**src/rtl/bank_queue_pkg.sv**
```systemverilog
// Shared types and width helpers for the bank queue controller.
// Contents:
//   div_state_e - wait-time divider control states
//   cnt_width   - width of the customer count
//   tel_width   - width of the teller count
//   num_width   - width of the wait-time numerator / quotient
package bank_queue_pkg;

    typedef enum logic [1:0] {
        IDLE = 2'd0,
        CALC = 2'd1,
        DONE = 2'd2
    } div_state_e;

    function automatic int cnt_width(input int max_people);
        return $clog2(max_people + 1);
    endfunction

    function automatic int tel_width(input int max_tellers);
        return $clog2(max_tellers + 1);
    endfunction

    // Largest numerator is SERVICE_TIME*(MAX_PEOPLE+MAX_TELLERS-1).
    function automatic int num_width(input int service_time, input int max_people,
                                     input int max_tellers);
        return $clog2(service_time * (max_people + max_tellers - 1) + 1);
    endfunction

endpackage

```
**src/rtl/bank_queue_ctrl_if.sv**
```systemverilog
// Sensor, teller and status bundle of the bank queue controller.
// Signals:
//   sens_a, sens_b - entry / exit photo sensors (idle high, asynchronous)
//   tcount         - active teller count (quasi-static)
//   err_clr        - one-cycle pulse clearing the sticky errors
//   pcount, empty_flag, full_flag, ovf_err, udf_err - queue status
//   wtime, wt_valid, no_teller - wait-time estimate and its qualifiers
// Modports: slave = controller side, master = sensor/display side.
interface bank_queue_ctrl_if
    import bank_queue_pkg::*;
#(
    parameter int MAX_PEOPLE   = 7,
    parameter int MAX_TELLERS  = 3,
    parameter int SERVICE_TIME = 3
) ();
    localparam int CNT_W = cnt_width(MAX_PEOPLE);
    localparam int TEL_W = tel_width(MAX_TELLERS);
    localparam int NUM_W = num_width(SERVICE_TIME, MAX_PEOPLE, MAX_TELLERS);

    logic             sens_a;
    logic             sens_b;
    logic [TEL_W-1:0] tcount;
    logic             err_clr;
    logic [CNT_W-1:0] pcount;
    logic             empty_flag;
    logic             full_flag;
    logic             ovf_err;
    logic             udf_err;
    logic [NUM_W-1:0] wtime;
    logic             wt_valid;
    logic             no_teller;

    modport slave (
        input  sens_a, sens_b, tcount, err_clr,
        output pcount, empty_flag, full_flag, ovf_err, udf_err, wtime, wt_valid, no_teller
    );

    modport master (
        output sens_a, sens_b, tcount, err_clr,
        input  pcount, empty_flag, full_flag, ovf_err, udf_err, wtime, wt_valid, no_teller
    );
endinterface

```
**src/rtl/bank_queue_ctrl_seq_divider.sv**
```systemverilog
// Restoring unsigned divider, one quotient bit per cycle, W cycles per divide.
// Ports:
//   clk, reset - clock, synchronous active-high reset (control only)
//   start_i    - load operands and (re)start; re-asserting aborts a divide
//   dividend_i, divisor_i - operands, sampled on start_i
//   busy_o     - a divide is in progress
//   done_o     - the final quotient bit is produced on this clock edge
//   quotient_o - quotient; final on the cycle after done_o
module seq_divider #(
    parameter int W = 8
) (
    input  logic         clk,
    input  logic         reset,
    input  logic         start_i,
    input  logic [W-1:0] dividend_i,
    input  logic [W-1:0] divisor_i,
    output logic         busy_o,
    output logic         done_o,
    output logic [W-1:0] quotient_o
);
    localparam int CW = $clog2(W + 1);

    logic [CW-1:0] cnt_q;
    logic          busy_q;
    logic [W:0]    rem_q,  rem_d;
    logic [W-1:0]  quo_q,  quo_d;
    logic [W-1:0]  div_q;
    logic [W+1:0]  rem_sh;
    logic [W:0]    quo_ext;
    logic          ge;

    // Shift the next dividend bit into the partial remainder and subtract if it fits.
    always_comb begin
        rem_sh  = {rem_q, quo_q[W-1]};
        ge      = (rem_sh >= {2'b00, div_q});
        rem_d   = ge ? (rem_sh[W:0] - {1'b0, div_q}) : rem_sh[W:0];
        quo_ext = {quo_q, ge};
        quo_d   = quo_ext[W-1:0];
    end

    always_ff @(posedge clk) begin
        if (reset) begin
            busy_q <= 1'b0;
            cnt_q  <= '0;
        end else if (start_i) begin
            busy_q <= 1'b1;
            cnt_q  <= CW'(W);
        end else if (busy_q) begin
            busy_q <= (cnt_q != CW'(1));
            cnt_q  <= cnt_q - CW'(1);
        end
    end

    always_ff @(posedge clk) begin
        if (start_i) begin
            rem_q <= '0;
            quo_q <= dividend_i;
            div_q <= divisor_i;
        end else if (busy_q) begin
            rem_q <= rem_d;
            quo_q <= quo_d;
        end
    end

    assign busy_o     = busy_q;
    assign done_o     = busy_q && (cnt_q == CW'(1));
    assign quotient_o = quo_q;
endmodule

```
**src/rtl/bank_queue_ctrl.sv**
```systemverilog
// Single-queue, multi-teller customer manager.
// Counts customers from entry/exit sensor falling edges, flags empty/full,
// keeps sticky overflow/underflow errors and estimates the wait time
// wtime = SERVICE_TIME*(pcount+teff-1)/teff with a multi-cycle divider.
// Ports:
//   clk   - system clock, rising edge
//   reset - synchronous, active-high
//   bus   - bank_queue_ctrl_if.slave (sensors, tellers, status outputs)
module bank_queue_ctrl
    import bank_queue_pkg::*;
#(
    parameter int MAX_PEOPLE   = 7,
    parameter int MAX_TELLERS  = 3,
    parameter int SERVICE_TIME = 3
) (
    input  logic            clk,
    input  logic            reset,
    bank_queue_ctrl_if.slave bus
);
    localparam int CNT_W = cnt_width(MAX_PEOPLE);
    localparam int TEL_W = tel_width(MAX_TELLERS);
    localparam int NUM_W = num_width(SERVICE_TIME, MAX_PEOPLE, MAX_TELLERS);
    localparam logic [CNT_W-1:0] MAX_CNT = CNT_W'(MAX_PEOPLE);
    localparam logic [TEL_W-1:0] MAX_TEL = TEL_W'(MAX_TELLERS);

    // Sensor path, bit 0 = entry, bit 1 = exit. Preset high so reset never
    // produces a falling edge.
    logic [1:0] sens_raw, sync1_q, sync2_q, hist_q, evt;
    assign sens_raw = {bus.sens_b, bus.sens_a};

    always_ff @(posedge clk) begin
        if (reset) begin
            sync1_q <= '1;
            sync2_q <= '1;
            hist_q  <= '1;
        end else begin
            sync1_q <= sens_raw;
            sync2_q <= sync1_q;
            hist_q  <= sync2_q;
        end
    end

    assign evt = hist_q & ~sync2_q;

    // Customer count and flags
    logic [CNT_W-1:0] pcount_q, pcount_d;
    logic             empty_q, full_q, ovf_q, udf_q, ovf_d, udf_d;
    logic             ovf_set, udf_set;

    always_comb begin
        pcount_d = pcount_q;
        ovf_set  = 1'b0;
        udf_set  = 1'b0;
        case (evt)
            2'b01: begin
                if (pcount_q == MAX_CNT) ovf_set  = 1'b1;
                else                     pcount_d = pcount_q + CNT_W'(1);
            end
            2'b10: begin
                if (pcount_q == '0) udf_set  = 1'b1;
                else                pcount_d = pcount_q - CNT_W'(1);
            end
            default: ;
        endcase
        // A new error outranks a simultaneous clear.
        ovf_d = ovf_set | (ovf_q & ~bus.err_clr);
        udf_d = udf_set | (udf_q & ~bus.err_clr);
    end

    always_ff @(posedge clk) begin
        if (reset) begin
            pcount_q <= '0;
            empty_q  <= 1'b1;
            full_q   <= 1'b0;
            ovf_q    <= 1'b0;
            udf_q    <= 1'b0;
        end else begin
            pcount_q <= pcount_d;
            empty_q  <= (pcount_d == '0);
            full_q   <= (pcount_d == MAX_CNT);
            ovf_q    <= ovf_d;
            udf_q    <= udf_d;
        end
    end

    // Wait-time estimate
    logic [TEL_W-1:0] teff, lat_t_q;
    logic [CNT_W-1:0] lat_p_q;
    logic [NUM_W-1:0] wtime_q, numer, divisor, quotient;
    logic             wt_valid_q, shortcut, mismatch, load, wt_write;
    logic             div_busy, div_done;
    div_state_e       state_q, state_d;

    assign teff     = (bus.tcount > MAX_TEL) ? MAX_TEL : bus.tcount;
    assign shortcut = (pcount_q == '0) || (teff == '0);
    assign mismatch = ({pcount_q, teff} != {lat_p_q, lat_t_q});
    assign numer    = NUM_W'(SERVICE_TIME * (32'(pcount_q) + 32'(teff) - 1));
    assign divisor  = NUM_W'(teff);

    always_ff @(posedge clk) begin
        if (reset) state_q <= IDLE;
        else       state_q <= state_d;
    end

    // Any operand change relatches and restarts, whatever the state.
    always_comb begin
        state_d = state_q;
        if (shortcut)      state_d = IDLE;
        else if (mismatch) state_d = CALC;
        else begin
            case (state_q)
                CALC:    if (div_busy && div_done) state_d = DONE;
                DONE:    state_d = IDLE;
                default: state_d = IDLE;
            endcase
        end
    end

    always_comb begin
        load     = !shortcut && mismatch;
        wt_write = !shortcut && !mismatch && (state_q == DONE);
    end

    always_ff @(posedge clk) begin
        if (reset) begin
            lat_p_q    <= '0;
            lat_t_q    <= '0;
            wtime_q    <= '0;
            wt_valid_q <= 1'b1;
        end else if (shortcut) begin
            // Track operands so a later return to them still triggers a divide.
            lat_p_q    <= pcount_q;
            lat_t_q    <= teff;
            wtime_q    <= (pcount_q == '0) ? '0 : '1;
            wt_valid_q <= 1'b1;
        end else if (load) begin
            lat_p_q    <= pcount_q;
            lat_t_q    <= teff;
            wt_valid_q <= 1'b0;
        end else if (wt_write) begin
            wtime_q    <= quotient;
            wt_valid_q <= 1'b1;
        end
    end

    seq_divider #(.W(NUM_W)) u_div (
        .clk        (clk),
        .reset      (reset),
        .start_i    (load),
        .dividend_i (numer),
        .divisor_i  (divisor),
        .busy_o     (div_busy),
        .done_o     (div_done),
        .quotient_o (quotient)
    );

    assign bus.pcount     = pcount_q;
    assign bus.empty_flag = empty_q;
    assign bus.full_flag  = full_q;
    assign bus.ovf_err    = ovf_q;
    assign bus.udf_err    = udf_q;
    assign bus.wtime      = wtime_q;
    assign bus.wt_valid   = wt_valid_q;
    assign bus.no_teller  = (teff == '0);
endmodule

```
**src/flat_wrapper.sv**
```systemverilog
// flat-port wrapper written by rule: the top's interface ports become plain ports
module bank_queue_ctrl_flat import bank_queue_pkg::*;
#(
    parameter int MAX_PEOPLE   = 7,
    parameter int MAX_TELLERS  = 3,
    parameter int SERVICE_TIME = 3
)
  (clk, reset, bus_sens_a, bus_sens_b, bus_tcount, bus_err_clr, bus_pcount, bus_empty_flag, bus_full_flag, bus_ovf_err, bus_udf_err, bus_wtime, bus_wt_valid, bus_no_teller);
  bank_queue_ctrl_if #(.MAX_PEOPLE(MAX_PEOPLE), .MAX_TELLERS(MAX_TELLERS), .SERVICE_TIME(SERVICE_TIME)) bus_i ();
  input  logic clk;
  input  logic reset;
  input wire logic [$bits(bus_i.sens_a)-1:0] bus_sens_a;
  input wire logic [$bits(bus_i.sens_b)-1:0] bus_sens_b;
  input wire logic [$bits(bus_i.tcount)-1:0] bus_tcount;
  input wire logic [$bits(bus_i.err_clr)-1:0] bus_err_clr;
  output wire logic [$bits(bus_i.pcount)-1:0] bus_pcount;
  output wire logic [$bits(bus_i.empty_flag)-1:0] bus_empty_flag;
  output wire logic [$bits(bus_i.full_flag)-1:0] bus_full_flag;
  output wire logic [$bits(bus_i.ovf_err)-1:0] bus_ovf_err;
  output wire logic [$bits(bus_i.udf_err)-1:0] bus_udf_err;
  output wire logic [$bits(bus_i.wtime)-1:0] bus_wtime;
  output wire logic [$bits(bus_i.wt_valid)-1:0] bus_wt_valid;
  output wire logic [$bits(bus_i.no_teller)-1:0] bus_no_teller;
  assign bus_i.sens_a = bus_sens_a;
  assign bus_i.sens_b = bus_sens_b;
  assign bus_i.tcount = bus_tcount;
  assign bus_i.err_clr = bus_err_clr;
  assign bus_pcount = bus_i.pcount;
  assign bus_empty_flag = bus_i.empty_flag;
  assign bus_full_flag = bus_i.full_flag;
  assign bus_ovf_err = bus_i.ovf_err;
  assign bus_udf_err = bus_i.udf_err;
  assign bus_wtime = bus_i.wtime;
  assign bus_wt_valid = bus_i.wt_valid;
  assign bus_no_teller = bus_i.no_teller;
  bank_queue_ctrl #(.MAX_PEOPLE(MAX_PEOPLE), .MAX_TELLERS(MAX_TELLERS), .SERVICE_TIME(SERVICE_TIME)) u_core (.clk(clk), .reset(reset), .bus(bus_i));
endmodule
```
**config.mk**
```make
export PLATFORM = ihp-sg13g2
export DESIGN_NAME = bank_queue_ctrl_flat
export DESIGN_NICKNAME = d
export VERILOG_FILES = /design/src/rtl/bank_queue_pkg.sv /design/src/rtl/bank_queue_ctrl_if.sv /design/src/rtl/bank_queue_ctrl_seq_divider.sv /design/src/rtl/bank_queue_ctrl.sv /design/src/flat_wrapper.sv
export SDC_FILE = /design/constraint.sdc
export NUM_CORES = 1
export LEC_CHECK = 0
export ABC_AREA = 1
export BUFFER_PORTS_ARGS = -buffer_cell sg13g2_buf_1
export CAP_MARGIN = 20
export CORE_MARGIN = 20
export CORE_UTILIZATION = 54
export CTS_BUF_LIST = sg13g2_buf_16
export CTS_CLUSTER_SIZE = 7
export DETAILED_ROUTE_END_ITERATION = 8
export GPL_TIMING_DRIVEN = 1
export HOLD_SLACK_MARGIN = 0.05
export PLACE_DENSITY = 0.86
export SETUP_SLACK_MARGIN = 0.3
export SLEW_MARGIN = 15
export SYNTH_ARGS = -nofsm -noshare
export SYNTH_HDL_FRONTEND = slang
export SYNTH_HIERARCHICAL = 1
export SYNTH_SLANG_ARGS = --single-unit
```
**constraint.sdc**
```tcl
create_clock -name clk -period 1.2 [get_ports clk]
set_input_delay 0.24 -clock clk [delete_from_list [all_inputs] [get_ports clk]]
set_output_delay 0.24 -clock clk [all_outputs]
set_load 0.1 [all_outputs]
```
==> flow_summary.html, run 1 <==
<table>
<tr><th>Metric</th><th>Value</th></tr>
<tr><th colspan="2">Run status</th></tr>
<tr><td>Status</td><td>finished, violations left</td></tr>
<tr><td>Violated checks</td><td>negative setup slack</td></tr>
<tr><th colspan="2">Cells and area</th></tr>
<tr><td>Layout Cells excl Fill</td><td>487</td></tr>
<tr><td>Number of antenna repair diodes</td><td>0</td></tr>
<tr><td>Area grow syn2layout</td><td>51.0%</td></tr>
<tr><td>Final standard cell utilization of the core</td><td>86.8%</td></tr>
<tr><td>Share of cells above drive strength 1</td><td>32.4%</td></tr>
<tr><td># nets final</td><td>489</td></tr>
<tr><th colspan="2">Clock tree</th></tr>
<tr><td>Root buf cell</td><td>sg13g2_buf_16</td></tr>
<tr><td>Worst-path clk slew</td><td>0.02 ns</td></tr>
<tr><td>Cts bufs inserted</td><td>9</td></tr>
<tr><td>TritonCTS clock tree</td><td>built</td></tr>
<tr><td>Clk buf depth</td><td>2</td></tr>
<tr><td>Clock insertion delay at the later pin of the skew report</td><td>0.17 ns</td></tr>
<tr><td>Total clock sinks</td><td>46</td></tr>
<tr><td>Deepest level of the CTS H-tree</td><td>3</td></tr>
<tr><th colspan="2">Timing</th></tr>
<tr><td>Final Worst Setup Slack</td><td>-0.174 ns</td></tr>
<tr><td>Pins over their fanout limit</td><td>0</td></tr>
<tr><td>Count of pins over their slew limit</td><td>0</td></tr>
<tr><td>Period utilization</td><td>115%</td></tr>
<tr><td>Summed negative setup slack over all endpoints</td><td>-1.75 ns</td></tr>
<tr><td>Setup repair after global routing missed its margin</td><td>yes</td></tr>
<tr><td>FMAX</td><td>728 MHz</td></tr>
<tr><td>Measured slew at the worst slew-check pin</td><td>0.262 ns</td></tr>
<tr><td>Total count of hold-check failures in the final report</td><td>0</td></tr>
<tr><td>Clock Skews</td><td>0.00661 ns</td></tr>
<tr><td>Worst relative slew slack</td><td>89.6%</td></tr>
<tr><td>Shortest period the worst path allows</td><td>1.37 ns</td></tr>
<tr><td>Setup-failing EPs final</td><td>25</td></tr>
<tr><th colspan="2">Global routing</th></tr>
<tr><td>Antenna violations before repair</td><td>0</td></tr>
<tr><td>First-pass GRT wire length</td><td>16.4 mm</td></tr>
<tr><td>Total congestion overflow after global routing</td><td>0</td></tr>
<tr><td>Vias in the first global route</td><td>2,555</td></tr>
<tr><td>Total global routing track utilization</td><td>8.37%</td></tr>
<tr><td>Largest net degree at the start of global routing</td><td>9</td></tr>
<tr><th colspan="2">Drt</th></tr>
<tr><td>Total Metal3 wirelength after detailed routing</td><td>4.61 mm</td></tr>
<tr><td>Routed wire length</td><td>13.1 mm</td></tr>
<tr><td>Routed wirelength normalized by instance count</td><td>26.8 um</td></tr>
<tr><td>Post-route antenna net violation count</td><td>0</td></tr>
<tr><td>Detailed-routing iteration count for the pre-antenna-repair pass</td><td>4</td></tr>
<tr><td>Number of vias per cell after detailed routing</td><td>5.94</td></tr>
<tr><td>Top metal layer carrying routed signals</td><td>Metal5</td></tr>
<tr><td>Amount of wire on Metal4 after detailed routing</td><td>1.77 mm</td></tr>
<tr><td>Total routed wire length on the Metal2 layer</td><td>6.68 mm</td></tr>
<tr><td>Overall via count from detail_route</td><td>2,891</td></tr>
<tr><td>Number of remaining DRC errors</td><td>0</td></tr>
<tr><td>Iteration-0 DRC Markers</td><td>225</td></tr>
<tr><th colspan="2">Synth</th></tr>
<tr><td>Seq cells post-synth</td><td>46</td></tr>
<tr><td>Proportion of synthesized chip area in sequential cells</td><td>48.9%</td></tr>
<tr><td>Syn_area_per_cell</td><td>14.8 um^2</td></tr>
<tr><td>Number of distinct library cells after synthesis</td><td>27</td></tr>
<tr><td>Instance count of the mapped netlist</td><td>312</td></tr>
<tr><td>Number of warnings reported in the yosys synthesis log</td><td>5</td></tr>
<tr><td>Mapped cell area</td><td>4610 um^2</td></tr>
<tr><th colspan="2">Setup path</th></tr>
<tr><td>Capture point of the worst path</td><td>u_core/u_div/quotient_o[3]</td></tr>
<tr><td>Stages on the worst setup path</td><td>9</td></tr>
<tr><td>Cell chain of the critical path</td><td>buf_8 &gt; xnor2_1 &gt; xnor2_1 &gt; buf_2 &gt; nand2_2 &gt; o21ai_1 &gt; nand2_1 &gt; a22oi_1 &gt; nand2_1</td></tr>
<tr><td>Critical R2R Capture</td><td>u_core/u_div/quotient_o[3]</td></tr>
<tr><td>Cell depth of the worst flop-to-flop path</td><td>9</td></tr>
<tr><td>Nature of the critical path startpoint</td><td>flop</td></tr>
<tr><td>Worst r2r src</td><td>u_core/bus.pcount[1]</td></tr>
<tr><td>Delay contributed by the slowest stage of the critical path</td><td>0.21 ns</td></tr>
<tr><td>CP max FO</td><td>5</td></tr>
<tr><td>Arrival time worst endpoint</td><td>1.41 ns</td></tr>
<tr><td>R2R setup slack</td><td>-0.17 ns</td></tr>
<tr><td>Setup Crit Path Kind</td><td>flop to flop</td></tr>
<tr><td>Required time reported for the critical path endpoint</td><td>1.24 ns</td></tr>
<tr><td>Worst setup startpoint</td><td>u_core/bus.pcount[1]</td></tr>
<tr><td>Crit. End Element</td><td>flop</td></tr>
<tr><td>Critical-path cell with the highest stage delay</td><td>sg13g2_dfrbpq_2</td></tr>
<tr><td>Count of buffer and inverter cells on the critical path</td><td>2</td></tr>
<tr><td>Family of cells with the greatest summed delay on the critical path</td><td>XOR/XNOR gates</td></tr>
<tr><th colspan="2">Min path</th></tr>
<tr><td>Hold Path Origin</td><td>bus_sens_b</td></tr>
<tr><td>HP Class</td><td>input pin to flop</td></tr>
<tr><td>Number of cells traversed by the worst hold path</td><td>2</td></tr>
<tr><th colspan="2">Job</th></tr>
<tr><td>Number of maximum-capacitance violations</td><td>0</td></tr>
<tr><th colspan="2">Placed design</th></tr>
<tr><td>HPWL after detailed placement</td><td>6.05 mm</td></tr>
<tr><td>Cells after DPL</td><td>411</td></tr>
<tr><td>Routability Congestion</td><td>0.495</td></tr>
<tr><td>Number of input and output port buffers inserted</td><td>20</td></tr>
<tr><th colspan="2">Floorplanning</th></tr>
<tr><td>Number of primary I/O pins</td><td>21</td></tr>
<tr><td>Core area</td><td>8010 um^2</td></tr>
<tr><td>Die outline area</td><td>17,500 um^2</td></tr>
<tr><td>Total number of placement rows</td><td>23</td></tr>
<tr><td>Tap cell count</td><td>0</td></tr>
<tr><td>Die height</td><td>132 um</td></tr>
<tr><td>Horizontal extent of the die</td><td>132 um</td></tr>
<tr><td>Effective utilization at floorplan</td><td>57.5%</td></tr>
<tr><th colspan="2">Power and ir drop</th></tr>
<tr><td>Reported leakage power</td><td>143 nW</td></tr>
<tr><td>Power density of the placed cells</td><td>895 nW/um^2</td></tr>
<tr><td>Max rail drop VDD</td><td>0.00686 V</td></tr>
<tr><td>Total power of the final layout</td><td>6.23 mW</td></tr>
</table>
-- timing repair --
action	4_1_cts	5_1_grt
setup buffers	39	21
pin swaps	22	37
endpoints found under the setup margin	38	37
hold endpoints to repair	0	0
hold buffers	0	0
gates resized for setup	51	53
-- cell families after synthesis --
family / after synthesis / synth area share (%)
muxes: 2 / 0.788
other: 3 / 0.473
buffers and inverters: 39 / 5.79
AOI/OAI and AO/OA: 20 / 4.13
and+or+nand+nor: 183 / 33.9
xor gates and xnor gates: 19 / 5.99
DFF: 46 / 48.9
-- synthesized netlist by cell type --
cell type	number	area share, %
sg13g2_mux2_1	2	0.79
sg13g2_nor2_1	30	4.7
sg13g2_buf_1	4	0.63
sg13g2_tiehi	2	0.32
sg13g2_inv_4	1	0.24
sg13g2_nor2_2	16	3.8
sg13g2_inv_1	29	3.4
sg13g2_dfrbpq_1	46	49
sg13g2_a22oi_1	2	0.47
sg13g2_o21ai_1	7	1.4
sg13g2_nor2b_1	6	1.2
sg13g2_nand2_1	73	12
sg13g2_nand2b_1	6	1.2
sg13g2_nand2_2	8	1.9
sg13g2_nor3_2	2	0.71
sg13g2_nand4_1	6	1.4
sg13g2_buf_8	2	1.0
sg13g2_nor2b_2	4	1.1
sg13g2_a21oi_2	1	0.32
sg13g2_nor4_1	3	0.71
sg13g2_nand3_1	16	3.2
sg13g2_tielo	1	0.16
sg13g2_xnor2_1	15	4.7
sg13g2_inv_2	3	0.47
sg13g2_a21oi_1	10	2.0
sg13g2_nor3_1	13	2.6
sg13g2_xor2_1	4	1.3
-- layer usage --
| layer | track usage (%) | up-vias |
|---|---|---|
| Metal1 | - | 1318 |
| Metal2 | 23.7 | 1347 |
| Metal3 | 11.0 | 222 |
| Metal4 | 0.431 | 4 |
| Metal5 | 0 | - |
-- cells in the final DEF, fill, tap and decap left out, types with 7 or more instances in the layout --
cell type        instances
sg13g2_buf_1            70
sg13g2_nand2_1          49
sg13g2_tiehi            46
sg13g2_dfrbpq_1         37
sg13g2_nand2_2          32
sg13g2_inv_1            30
sg13g2_buf_2            27
sg13g2_nor2_2           25
sg13g2_nor2_1           21
sg13g2_buf_8            16
sg13g2_nand3_1          16
sg13g2_xnor2_1          15
sg13g2_buf_16           14
sg13g2_nor3_2           12
sg13g2_dfrbpq_2          9
sg13g2_inv_2             8
sg13g2_o21ai_1           7
-- where the power goes --
group          total [mW]  switching [mW]  internal, mW
combinational        1.99            1.06         0.933
clock                1.65           0.539          1.11
sequential           2.59           0.181          2.41
total                6.23            1.78          4.45
-- sequential cells by signal, indices dropped and copies added, names as in the netlist, 2 cells and up --
signal	cells
u_core/sync2_q	2
u_core/state_q	2
u_core/u_div/div_q	5
u_core/bus.pcount	3
u_core/hist_q	2
u_core/lat_t_q	2
u_core/bus.wtime	5
u_core/sync1_q	2
u_core/u_div/rem_q	6
u_core/u_div/quotient_o	5
u_core/u_div/cnt_q	3
u_core/lat_p_q	3
-- worst min-delay path by stage --
stage	endpoint	slack (ns)
after CTS	u_core/sync1_q[1]	0.22
after floorplan	u_core/sync2_q[0]	0.25
final	u_core/sync1_q[1]	0.23
after detailed placement	u_core/sync2_q[1]	0.26
after global routing	u_core/sync1_q[1]	0.23
after global placement	u_core/sync2_q[1]	0.26
-- stage by stage --
| step | hold slack, ns | worst slack, ns | instance area [um^2] |
|---|---|---|---|
| 6_report | 0.232 | -0.174 | 6950 |
| 2_1_floorplan | 0.253 | -0.146 | 5010 |
| 5_1_grt | 0.232 | -0.198 | 6950 |
| 4_1_cts | 0.222 | 0.0504 | 6460 |
| 3_5_place_dp | 0.264 | -0.0703 | 5400 |
| 3_3_place_gp | 0.258 | -0.0535 | 5400 |
-- layout make-up --
cell class / instances / area (um^2)
Clock buffer: 9 / 408
Clock inverter: 7 / 38.1
Fill cell: 223 / 1060
Inverter: 33 / 205
Multi-Input combinational cell: 224 / 2310
Sequential cell: 46 / 2270
Tie cell: 49 / 356
Timing Repair Buffer: 119 / 1370
Power figures use the tool's default switching activity.
==> run 2: changes to the inputs <==
Settings changed: ABC_AREA 1 to not set, CAP_MARGIN 20 to not set.
==> run 2 against run 1 <==
Compared with the run above: the run now ends clean; combinational power down 41%; area after synthesis down 1.7%; worst hold slack better by 0.013 ns; total power down 14%; wire length down 25%; sequential power about the same; critical path type unchanged.
==> flow_summary.html, run 2 <==
<table>
<tr><th>Metric</th><th>Value</th></tr>
<tr><th colspan="2">Synth</th></tr>
<tr><td>Most used standard cells in the synthesized netlist</td><td>46 x sg13g2_dfrbpq_1, 33 x sg13g2_o21ai_1, 23 x sg13g2_a21oi_1</td></tr>
<tr><td>Proportion of synthesized chip area in sequential cells</td><td>49.8% (+0.86 points)</td></tr>
<tr><td>Biggest area consumer among synthesized cells</td><td>sg13g2_dfrbpq_1</td></tr>
<tr><td>Mapped cell area</td><td>4530 um^2 (-1.7%)</td></tr>
<tr><td>Instance count of the mapped netlist</td><td>284 (-9.0%)</td></tr>
<tr><td>Top-count cell post-synth</td><td>sg13g2_dfrbpq_1</td></tr>
<tr><td>Seq cells post-synth</td><td>46 (unchanged)</td></tr>
<tr><td>Predominant post-synthesis flop cell</td><td>sg13g2_dfrbpq_1</td></tr>
<tr><td>Number of distinct library cells after synthesis</td><td>31 (+15%)</td></tr>
<tr><td>Cell types with the largest area share after synthesis</td><td>sg13g2_dfrbpq_1 50%, sg13g2_o21ai_1 6.6%, sg13g2_a21oi_1 4.6%, sg13g2_nand2b_1 3.6%, sg13g2_nand2_1 3.5%</td></tr>
<tr><td>Top cell type's share of synthesized area</td><td>49.8% (+0.86 points)</td></tr>
<tr><td>Syn_area_per_cell</td><td>15.9 um^2 (+8.0%)</td></tr>
<tr><td>Number of warnings reported in the yosys synthesis log</td><td>5 (unchanged)</td></tr>
<tr><th colspan="2">Timing</th></tr>
<tr><td>Clock Skews</td><td>0.00850 ns (+0.00188 ns)</td></tr>
<tr><td>Count of pins over their slew limit</td><td>0 (unchanged)</td></tr>
<tr><td>Setup-failing EPs final</td><td>0 (-100%)</td></tr>
<tr><td>Worst relative slew slack</td><td>91.3% (+1.7 points)</td></tr>
<tr><td>Measured slew at the worst slew-check pin</td><td>0.219 ns (-0.0430 ns)</td></tr>
<tr><td>Shortest period the worst path allows</td><td>1.17 ns (-0.205 ns)</td></tr>
<tr><td>FMAX</td><td>855 MHz (+17%)</td></tr>
<tr><td>Final Worst Setup Slack</td><td>0.0305 ns (+0.205 ns)</td></tr>
<tr><td>Period utilization</td><td>97.5% (-17 points)</td></tr>
<tr><td>Total count of hold-check failures in the final report</td><td>0 (unchanged)</td></tr>
<tr><td>Hold slack final</td><td>0.245 ns (+0.0134 ns)</td></tr>
<tr><td>Setup repair after global routing missed its margin</td><td>yes</td></tr>
<tr><td>Pins over their fanout limit</td><td>0 (unchanged)</td></tr>
<tr><th colspan="2">Placed design</th></tr>
<tr><td>HPWL after detailed placement</td><td>5.65 mm (-6.6%)</td></tr>
<tr><td>Setup WS pre-CTS</td><td>-0.0429 ns (+0.0274 ns)</td></tr>
<tr><td>Number of input and output port buffers inserted</td><td>20 (unchanged)</td></tr>
<tr><td>Cells after DPL</td><td>367 (-11%)</td></tr>
<tr><td>Routability Congestion</td><td>0.484 (-2.0%)</td></tr>
<tr><td>Area of placed instances</td><td>5160 um^2 (-4.5%)</td></tr>
<tr><th colspan="2">Drt</th></tr>
<tr><td>Post-route antenna net violation count</td><td>0 (unchanged)</td></tr>
<tr><td>Overall via count from detail_route</td><td>2,477 (-14%)</td></tr>
<tr><td>Routed wirelength normalized by instance count</td><td>23.8 um (-11%)</td></tr>
<tr><td>Number of vias per cell after detailed routing</td><td>6.01 (+1.3%)</td></tr>
<tr><td>Amount of wire on Metal4 after detailed routing</td><td>868 um (-51%)</td></tr>
<tr><td>Iteration-0 DRC Markers</td><td>247 (+9.8%)</td></tr>
<tr><td>Number of remaining DRC errors</td><td>0 (unchanged)</td></tr>
<tr><td>Total routed wire length on the Metal2 layer</td><td>5.42 mm (-19%)</td></tr>
<tr><td>Total Metal3 wirelength after detailed routing</td><td>3.48 mm (-25%)</td></tr>
<tr><td>Detailed-routing iteration count for the pre-antenna-repair pass</td><td>4 (unchanged)</td></tr>
<tr><td>Routed wire length</td><td>9.81 mm (-25%)</td></tr>
<tr><th colspan="2">Floorplanning</th></tr>
<tr><td>Horizontal extent of the die</td><td>132 um (-0.61%)</td></tr>
<tr><td>Total number of placement rows</td><td>23 (unchanged)</td></tr>
<tr><td>Die height</td><td>132 um (-0.61%)</td></tr>
<tr><td>Core area</td><td>7930 um^2 (-1.0%)</td></tr>
<tr><td>Number of primary I/O pins</td><td>21 (unchanged)</td></tr>
<tr><td>Effective utilization at floorplan</td><td>57.1% (-0.40 points)</td></tr>
<tr><td>Die outline area</td><td>17,300 um^2 (-1.2%)</td></tr>
<tr><td>Tap cell count</td><td>0 (unchanged)</td></tr>
<tr><th colspan="2">Cells and area</th></tr>
<tr><td>Area grow syn2layout</td><td>43.4%</td></tr>
<tr><td>Max FFs per register</td><td>6 (unchanged)</td></tr>
<tr><td>Number of antenna repair diodes</td><td>0 (unchanged)</td></tr>
<tr><td>Commonest cells after routing, fill and taps aside</td><td>46 x sg13g2_tiehi, 38 x sg13g2_dfrbpq_1, 37 x sg13g2_buf_1, 33 x sg13g2_o21ai_1, 23 x sg13g2_inv_1</td></tr>
<tr><td>Share of cells above drive strength 1</td><td>24.5% (-7.9 points)</td></tr>
<tr><td>Largest reg by FF count</td><td>u_core/u_div/rem_q</td></tr>
<tr><td>Most common cell after layout, fill and taps aside</td><td>sg13g2_tiehi</td></tr>
<tr><td>Cell area after layout</td><td>6490 um^2 (-6.7%)</td></tr>
<tr><td>Fill cells</td><td>279 (+25%)</td></tr>
<tr><td>Layout Cells excl Fill</td><td>412 (-15%)</td></tr>
<tr><td># nets final</td><td>414 (-15%)</td></tr>
<tr><th colspan="2">Setup path</th></tr>
<tr><td>Family of cells with the greatest summed delay on the critical path</td><td>compound AO/OA/AOI/OAI gates</td></tr>
<tr><td>Nature of the critical path startpoint</td><td>flop</td></tr>
<tr><td>Worst r2r src</td><td>u_core/u_div/rem_q[1]</td></tr>
<tr><td>Critical-path cell with the highest stage delay</td><td>sg13g2_dfrbpq_2</td></tr>
<tr><td>Required time reported for the critical path endpoint</td><td>1.22 ns (-0.02 ns)</td></tr>
<tr><td>CP max FO</td><td>5 (unchanged)</td></tr>
<tr><td>Crit. End Element</td><td>flop</td></tr>
<tr><td>R2R setup slack</td><td>0.03 ns (+0.20 ns)</td></tr>
<tr><td>Delay contributed by the slowest stage of the critical path</td><td>0.20 ns (about the same)</td></tr>
<tr><td>Count of buffer and inverter cells on the critical path</td><td>1 (-1)</td></tr>
<tr><td>Crit path top cell by count</td><td>sg13g2_a221oi_1</td></tr>
<tr><td>Cell chain of the critical path</td><td>nand2b_1 &gt; and2_1 &gt; a221oi_1 &gt; buf_2 &gt; nor2_2 &gt; xor2_1 &gt; a221oi_1</td></tr>
<tr><td>Critical R2R Capture</td><td>u_core/u_div/rem_q[4]</td></tr>
<tr><td>Arrival time worst endpoint</td><td>1.19 ns (-0.22 ns)</td></tr>
<tr><td>Cell depth of the worst flop-to-flop path</td><td>7 (-2)</td></tr>
<tr><td>Setup Crit Path Kind</td><td>flop to flop</td></tr>
<tr><th colspan="2">Clock tree</th></tr>
<tr><td>Worst-path clk slew</td><td>0.02 ns (about the same)</td></tr>
<tr><td>Clk buf depth</td><td>2 (unchanged)</td></tr>
<tr><td>TritonCTS clock tree</td><td>built</td></tr>
<tr><td>CTS Hold Bufs</td><td>0 (unchanged)</td></tr>
<tr><td>Cts bufs inserted</td><td>9 (unchanged)</td></tr>
<tr><td>Root buf cell</td><td>sg13g2_buf_16</td></tr>
<tr><td>Deepest level of the CTS H-tree</td><td>3 (unchanged)</td></tr>
<tr><td>Total clock sinks</td><td>46 (unchanged)</td></tr>
<tr><td>Clock insertion delay at the later pin of the skew report</td><td>0.17 ns (about the same)</td></tr>
<tr><th colspan="2">Power and ir drop</th></tr>
<tr><td>Power density of the placed cells</td><td>824 nW/um^2 (-8.0%)</td></tr>
<tr><td>Reported leakage power</td><td>153 nW (+7.1%)</td></tr>
<tr><td>Max rail drop VDD</td><td>0.00777 V (+13%)</td></tr>
<tr><th colspan="2">Min path</th></tr>
<tr><td>Hold Path Origin</td><td>bus_sens_b</td></tr>
<tr><td>Terminating pin of the worst hold path</td><td>u_core/sync1_q[1]</td></tr>
<tr><td>Number of cells traversed by the worst hold path</td><td>2 (unchanged)</td></tr>
<tr><td>HP Class</td><td>input pin to flop</td></tr>
<tr><th colspan="2">Global routing</th></tr>
<tr><td>Total congestion overflow after global routing</td><td>0 (unchanged)</td></tr>
<tr><td>Antenna violations before repair</td><td>0 (unchanged)</td></tr>
<tr><td>Vias in the first global route</td><td>2,235 (-13%)</td></tr>
<tr><td>First-pass GRT wire length</td><td>13.7 mm (-17%)</td></tr>
<tr><td>Largest net degree at the start of global routing</td><td>9 (unchanged)</td></tr>
<tr><td>Total global routing track utilization</td><td>6.84% (-1.5 points)</td></tr>
<tr><th colspan="2">Job</th></tr>
<tr><td>Number of maximum-capacitance violations</td><td>0 (unchanged)</td></tr>
<tr><th colspan="2">Run status</th></tr>
<tr><td>Status</td><td>finished clean</td></tr>
</table>
==> run 2: kinds of logic (layout without fill, tap and decap cells) <==
kind of cell,after synthesis,in the layout,synth area share [%]
AO/OA/AOI/OAI,72,72,16.0
XOR/XNOR,13,13,4.17
buffers and inverters,34,116,5.57
flip-flops,46,46,49.8
multiplexers,3,3,1.20
other,3,49,0.481
AND/OR/NAND/NOR,113,113,22.8
==> run 2: layout make-up <==
class	count	area (um^2)	share of cell area, %
repair buffers	81	1160	17.9
clock buffers	9	408	6.29
inverters	19	112	1.73
flip-flops and latches	46	2270	34.9
tie cells	49	356	5.48
multi-input cells	201	2140	33.0
clock inverters	7	38.1	0.587
==> run 2: repair_timing <==
item	CTS	global route
setup buffers	19	10
pin swaps	21	36
setup endpoints to repair	42	37
gates resized for setup	45	57
==> run 2: per-layer routing <==
layer	part of all wire [%]	global-route usage, %	vias to the layer above
Metal1	-	-	1210
Metal2	55	19.8	1146
Metal3	35	8.79	119
Metal4	8.8	0.298	2
Metal5	0.36	0	-
==> run 2: power breakdown <==
group          internal, mW  switching (mW)  total, mW
combinational         0.556           0.618       1.17
sequential             2.43           0.147       2.58
clock                  1.11           0.490       1.60
==> run 2: how the worst max path moves through the flow <==
stage,startpoint,to,slack (ns),cells past startpoint
2_1_floorplan,bus_tcount[0],u_core/u_div/div_q[0],-0.04,6
3_3_place_gp,bus_tcount[1],u_core/u_div/quotient_o[3],0.03,10
3_5_place_dp,u_core/u_div/rem_q[1],u_core/u_div/rem_q[2],-0.04,6
4_1_cts,u_core/u_div/quotient_o[4],u_core/u_div/rem_q[4],0.07,7
5_1_grt,u_core/u_div/div_q[0],u_core/u_div/rem_q[4],-0.04,7
6_report,u_core/u_div/rem_q[1],u_core/u_div/rem_q[4],0.03,7
==> run 2: worst register-to-register path: stages (launching register included) <==
cell	delay [ns]
sg13g2_dfrbpq_2	0.20
sg13g2_nand2b_1	0.11
sg13g2_and2_1	0.10
sg13g2_a221oi_1	0.18
sg13g2_buf_2	0.14
sg13g2_nor2_2	0.05
sg13g2_xor2_1	0.12
sg13g2_a221oi_1	0.12
==> run 2: per-stage QoR <==
stage                     power, mW  utilization (%)  TNS [ns]
after global routing           5.53             81.9   -0.0446
after detailed placement       3.49             65.1    -0.182
final                          5.35             81.9         0
after floorplan                3.27                -    -0.405
after CTS                      5.21             76.0         0
after global placement         3.45             65.1         0
==> run 3: changes to the inputs <==
Settings changed: CORE_UTILIZATION 54 to 55, PLACE_DENSITY 0.86 to 0.8.
Clock period 1.2 ns to 1.25 ns, I/O delays scaled along.
==> run 3 against run 2 <==
Compared with the run above: clock skew is 0.0060 ns lower; via count is 9.3% lower; critical path depth unchanged; non-clock buffer count down 6; total power down 4.7%; register-to-register slack gained 0.06 ns; worst hold slack gained 0.0087 ns; first-iteration DRC count is 28% lower; core utilization is 2.9 points lower; setup slack gained 0.060 ns; critical endpoint is now u_core/bus.wtime[2]; highest routed layer is now Metal4.
==> flow_summary.html, run 3 (synthesis results as in run 2) <==
<table>
<tr><th>Metric</th><th>Value</th></tr>
<tr><th colspan="2">Run status</th></tr>
<tr><td>Status</td><td>finished clean</td></tr>
<tr><th colspan="2">Placed design</th></tr>
<tr><td>Routability Congestion</td><td>0.490 (+1.1%)</td></tr>
<tr><td>Area of placed instances</td><td>5140 um^2 (-0.46%)</td></tr>
<tr><td>Setup WS pre-CTS</td><td>-0.00458 ns (+0.0383 ns)</td></tr>
<tr><td>HPWL after detailed placement</td><td>5.51 mm (-2.6%)</td></tr>
<tr><td>Number of input and output port buffers inserted</td><td>20 (unchanged)</td></tr>
<tr><th colspan="2">Timing</th></tr>
<tr><td>Hold slack final</td><td>0.254 ns (+0.00869 ns)</td></tr>
<tr><td>Worst relative slew slack</td><td>91.3% (about the same)</td></tr>
<tr><td>Count of pins over their slew limit</td><td>0 (unchanged)</td></tr>
<tr><td>Shortest period the worst path allows</td><td>1.16 ns (-0.00957 ns)</td></tr>
<tr><td>Measured slew at the worst slew-check pin</td><td>0.219 ns (-0.000259 ns)</td></tr>
<tr><td>Setup-failing EPs final</td><td>0 (unchanged)</td></tr>
<tr><td>FMAX</td><td>862 MHz (+0.83%)</td></tr>
<tr><td>Period utilization</td><td>92.8% (-4.7 points)</td></tr>
<tr><td>Clock Skews</td><td>0.00252 ns (-0.00598 ns)</td></tr>
<tr><td>Total count of hold-check failures in the final report</td><td>0 (unchanged)</td></tr>
<tr><td>Final Worst Setup Slack</td><td>0.0900 ns (+0.0596 ns)</td></tr>
<tr><td>Setup repair after global routing missed its margin</td><td>yes</td></tr>
<tr><td>Pins over their fanout limit</td><td>0 (unchanged)</td></tr>
<tr><th colspan="2">Drt</th></tr>
<tr><td>Total routed wire length on the Metal2 layer</td><td>5.08 mm (-6.4%)</td></tr>
<tr><td>Iteration-0 DRC Markers</td><td>179 (-28%)</td></tr>
<tr><td>Total Metal3 wirelength after detailed routing</td><td>3.06 mm (-12%)</td></tr>
<tr><td>Number of remaining DRC errors</td><td>0 (unchanged)</td></tr>
<tr><td>Detailed-routing iteration count for the pre-antenna-repair pass</td><td>4 (unchanged)</td></tr>
<tr><td>Number of vias per cell after detailed routing</td><td>5.53 (-7.9%)</td></tr>
<tr><td>Overall via count from detail_route</td><td>2,247 (-9.3%)</td></tr>
<tr><td>Amount of wire on Metal4 after detailed routing</td><td>464 um (-47%)</td></tr>
<tr><td>Routed wire length</td><td>8.60 mm (-12%)</td></tr>
<tr><td>Routed wirelength normalized by instance count</td><td>21.2 um (-11%)</td></tr>
<tr><td>Post-route antenna net violation count</td><td>0 (unchanged)</td></tr>
<tr><th colspan="2">Job</th></tr>
<tr><td>Number of maximum-capacitance violations</td><td>0 (unchanged)</td></tr>
<tr><th colspan="2">Floorplanning</th></tr>
<tr><td>Total number of placement rows</td><td>23 (unchanged)</td></tr>
<tr><td>Core area</td><td>7850 um^2 (-1.1%)</td></tr>
<tr><td>Effective utilization at floorplan</td><td>57.7% (+0.61 points)</td></tr>
<tr><td>Tap cell count</td><td>0 (unchanged)</td></tr>
<tr><td>Die outline area</td><td>17,100 um^2 (-1.3%)</td></tr>
<tr><td>Die height</td><td>131 um (-0.63%)</td></tr>
<tr><td>Number of primary I/O pins</td><td>21 (unchanged)</td></tr>
<tr><td>Horizontal extent of the die</td><td>131 um (-0.63%)</td></tr>
<tr><th colspan="2">Global routing</th></tr>
<tr><td>First-pass GRT wire length</td><td>12.6 mm (-7.7%)</td></tr>
<tr><td>Total global routing track utilization</td><td>6.42% (-0.42 points)</td></tr>
<tr><td>Total congestion overflow after global routing</td><td>0 (unchanged)</td></tr>
<tr><td>Antenna violations before repair</td><td>0 (unchanged)</td></tr>
<tr><td>Vias in the first global route</td><td>2,100 (-6.0%)</td></tr>
<tr><td>Largest net degree at the start of global routing</td><td>9 (unchanged)</td></tr>
<tr><th colspan="2">Setup path</th></tr>
<tr><td>Setup Crit Path Kind</td><td>flop to flop</td></tr>
<tr><td>CP max FO</td><td>5 (unchanged)</td></tr>
<tr><td>Cell depth of the worst flop-to-flop path</td><td>7 (unchanged)</td></tr>
<tr><td>Required time reported for the critical path endpoint</td><td>1.27 ns (+0.05 ns)</td></tr>
<tr><td>Arrival time worst endpoint</td><td>1.18 ns (about the same)</td></tr>
<tr><td>Nature of the critical path startpoint</td><td>flop</td></tr>
<tr><td>Crit. End Element</td><td>flop</td></tr>
<tr><th colspan="2">Cells and area</th></tr>
<tr><td>Fill cells</td><td>305 (+9.3%)</td></tr>
<tr><td># nets final</td><td>408 (-1.4%)</td></tr>
<tr><td>Largest reg by FF count</td><td>u_core/u_div/rem_q</td></tr>
<tr><td>Max FFs per register</td><td>6 (unchanged)</td></tr>
<tr><td>Most common cell after layout, fill and taps aside</td><td>sg13g2_tiehi</td></tr>
<tr><td>Share of cells above drive strength 1</td><td>20.9% (-3.6 points)</td></tr>
<tr><td>Commonest cells after routing, fill and taps aside</td><td>46 x sg13g2_tiehi, 40 x sg13g2_dfrbpq_1, 35 x sg13g2_buf_1, 33 x sg13g2_o21ai_1, 23 x sg13g2_buf_2</td></tr>
<tr><td>Cell area after layout</td><td>6200 um^2 (-4.5%)</td></tr>
<tr><td>Number of antenna repair diodes</td><td>0 (unchanged)</td></tr>
<tr><td>Area grow syn2layout</td><td>37.0%</td></tr>
<tr><th colspan="2">Clock tree</th></tr>
<tr><td>CTS Hold Bufs</td><td>0 (unchanged)</td></tr>
<tr><td>Deepest level of the CTS H-tree</td><td>3 (unchanged)</td></tr>
<tr><td>Total clock sinks</td><td>46 (unchanged)</td></tr>
<tr><td>Worst-path clk slew</td><td>0.02 ns (about the same)</td></tr>
<tr><td>Clock insertion delay at the later pin of the skew report</td><td>0.16 ns (about the same)</td></tr>
<tr><td>TritonCTS clock tree</td><td>built</td></tr>
<tr><td>Clk buf depth</td><td>2 (unchanged)</td></tr>
<tr><td>Root buf cell</td><td>sg13g2_buf_16</td></tr>
<tr><td>Cts bufs inserted</td><td>9 (unchanged)</td></tr>
<tr><th colspan="2">Power and ir drop</th></tr>
<tr><td>Power density of the placed cells</td><td>822 nW/um^2 (-0.16%)</td></tr>
<tr><td>Reported leakage power</td><td>158 nW (+2.9%)</td></tr>
<tr><td>Max rail drop VDD</td><td>0.00846 V (+8.9%)</td></tr>
<tr><td>Total power of the final layout</td><td>5.10 mW (-4.7%)</td></tr>
<tr><th colspan="2">Min path</th></tr>
<tr><td>Number of cells traversed by the worst hold path</td><td>2 (unchanged)</td></tr>
<tr><td>HP Class</td><td>input pin to flop</td></tr>
</table>
[run 3: changes by cell type in the layout (fill, tap and decap cells not counted), sizes merged]
cell	delta
buf	-6
[run 3: report_power, final]
part	internal, mW	total (mW)	switching [mW]
Sequential	2.33	2.47	0.140
Combinational	0.526	1.11	0.585
Clock	1.06	1.52	0.454
[run 3: final timing paths]
path | startpoint | endpoint | slack [ns]
worst max-delay path | u_core/bus.pcount[2] | u_core/bus.wtime[2] | 0.09
worst min-delay path | bus_sens_a | u_core/sync1_q[0] | 0.25
worst max register to register | u_core/bus.pcount[2] | u_core/bus.wtime[2] | 0.09
worst min register to register | u_core/sync1_q[0] | u_core/sync2_q[0] | 0.28
[run 3: cell type report]
cell class,instances,area (um^2),area share (%)
clock buffer,9,408,6.58
clock inverter,7,38.1,0.615
inverter,19,125,2.02
multi-input combinational,201,2100,33.8
sequential,46,2260,36.5
tie,49,356,5.74
timing repair buffer,75,911,14.7
[run 3: repair_timing]
action	4_1_cts	5_1_grt
pin swaps	23	16
setup buffers	13	14
endpoints found under the setup margin	39	37
gates resized for setup	45	27
[run 3: critical path: stages (launching register included)]
cell             delay (ns)
sg13g2_dfrbpq_2        0.20
sg13g2_xnor2_1         0.09
sg13g2_nand3_1         0.11
sg13g2_nor3_2          0.15
sg13g2_buf_2           0.14
sg13g2_a21oi_2         0.11
sg13g2_buf_1           0.10
sg13g2_a221oi_1        0.12
[run 3: per-stage QoR]
| stage | std cells | setup TNS (ns) | utilization [%] |
|---|---|---|---|
| floorplan | 330 | -0.00466 | - |
| global placement | 363 | 0 | 65.5 |
| detailed placement | 363 | -0.00458 | 65.5 |
| CTS | 392 | 0 | 75.7 |
| global route | 406 | 0 | 79.0 |
| finish | 406 | 0 | 79.0 |
[run 3: per-layer routing]
metal,track usage (%),share of wire [%],vias to the layer above
Metal3,8.15,36,73
Metal4,0,5.4,0
Metal2,19.0,59,990
Metal5,0,0,-
Metal1,-,-,1184
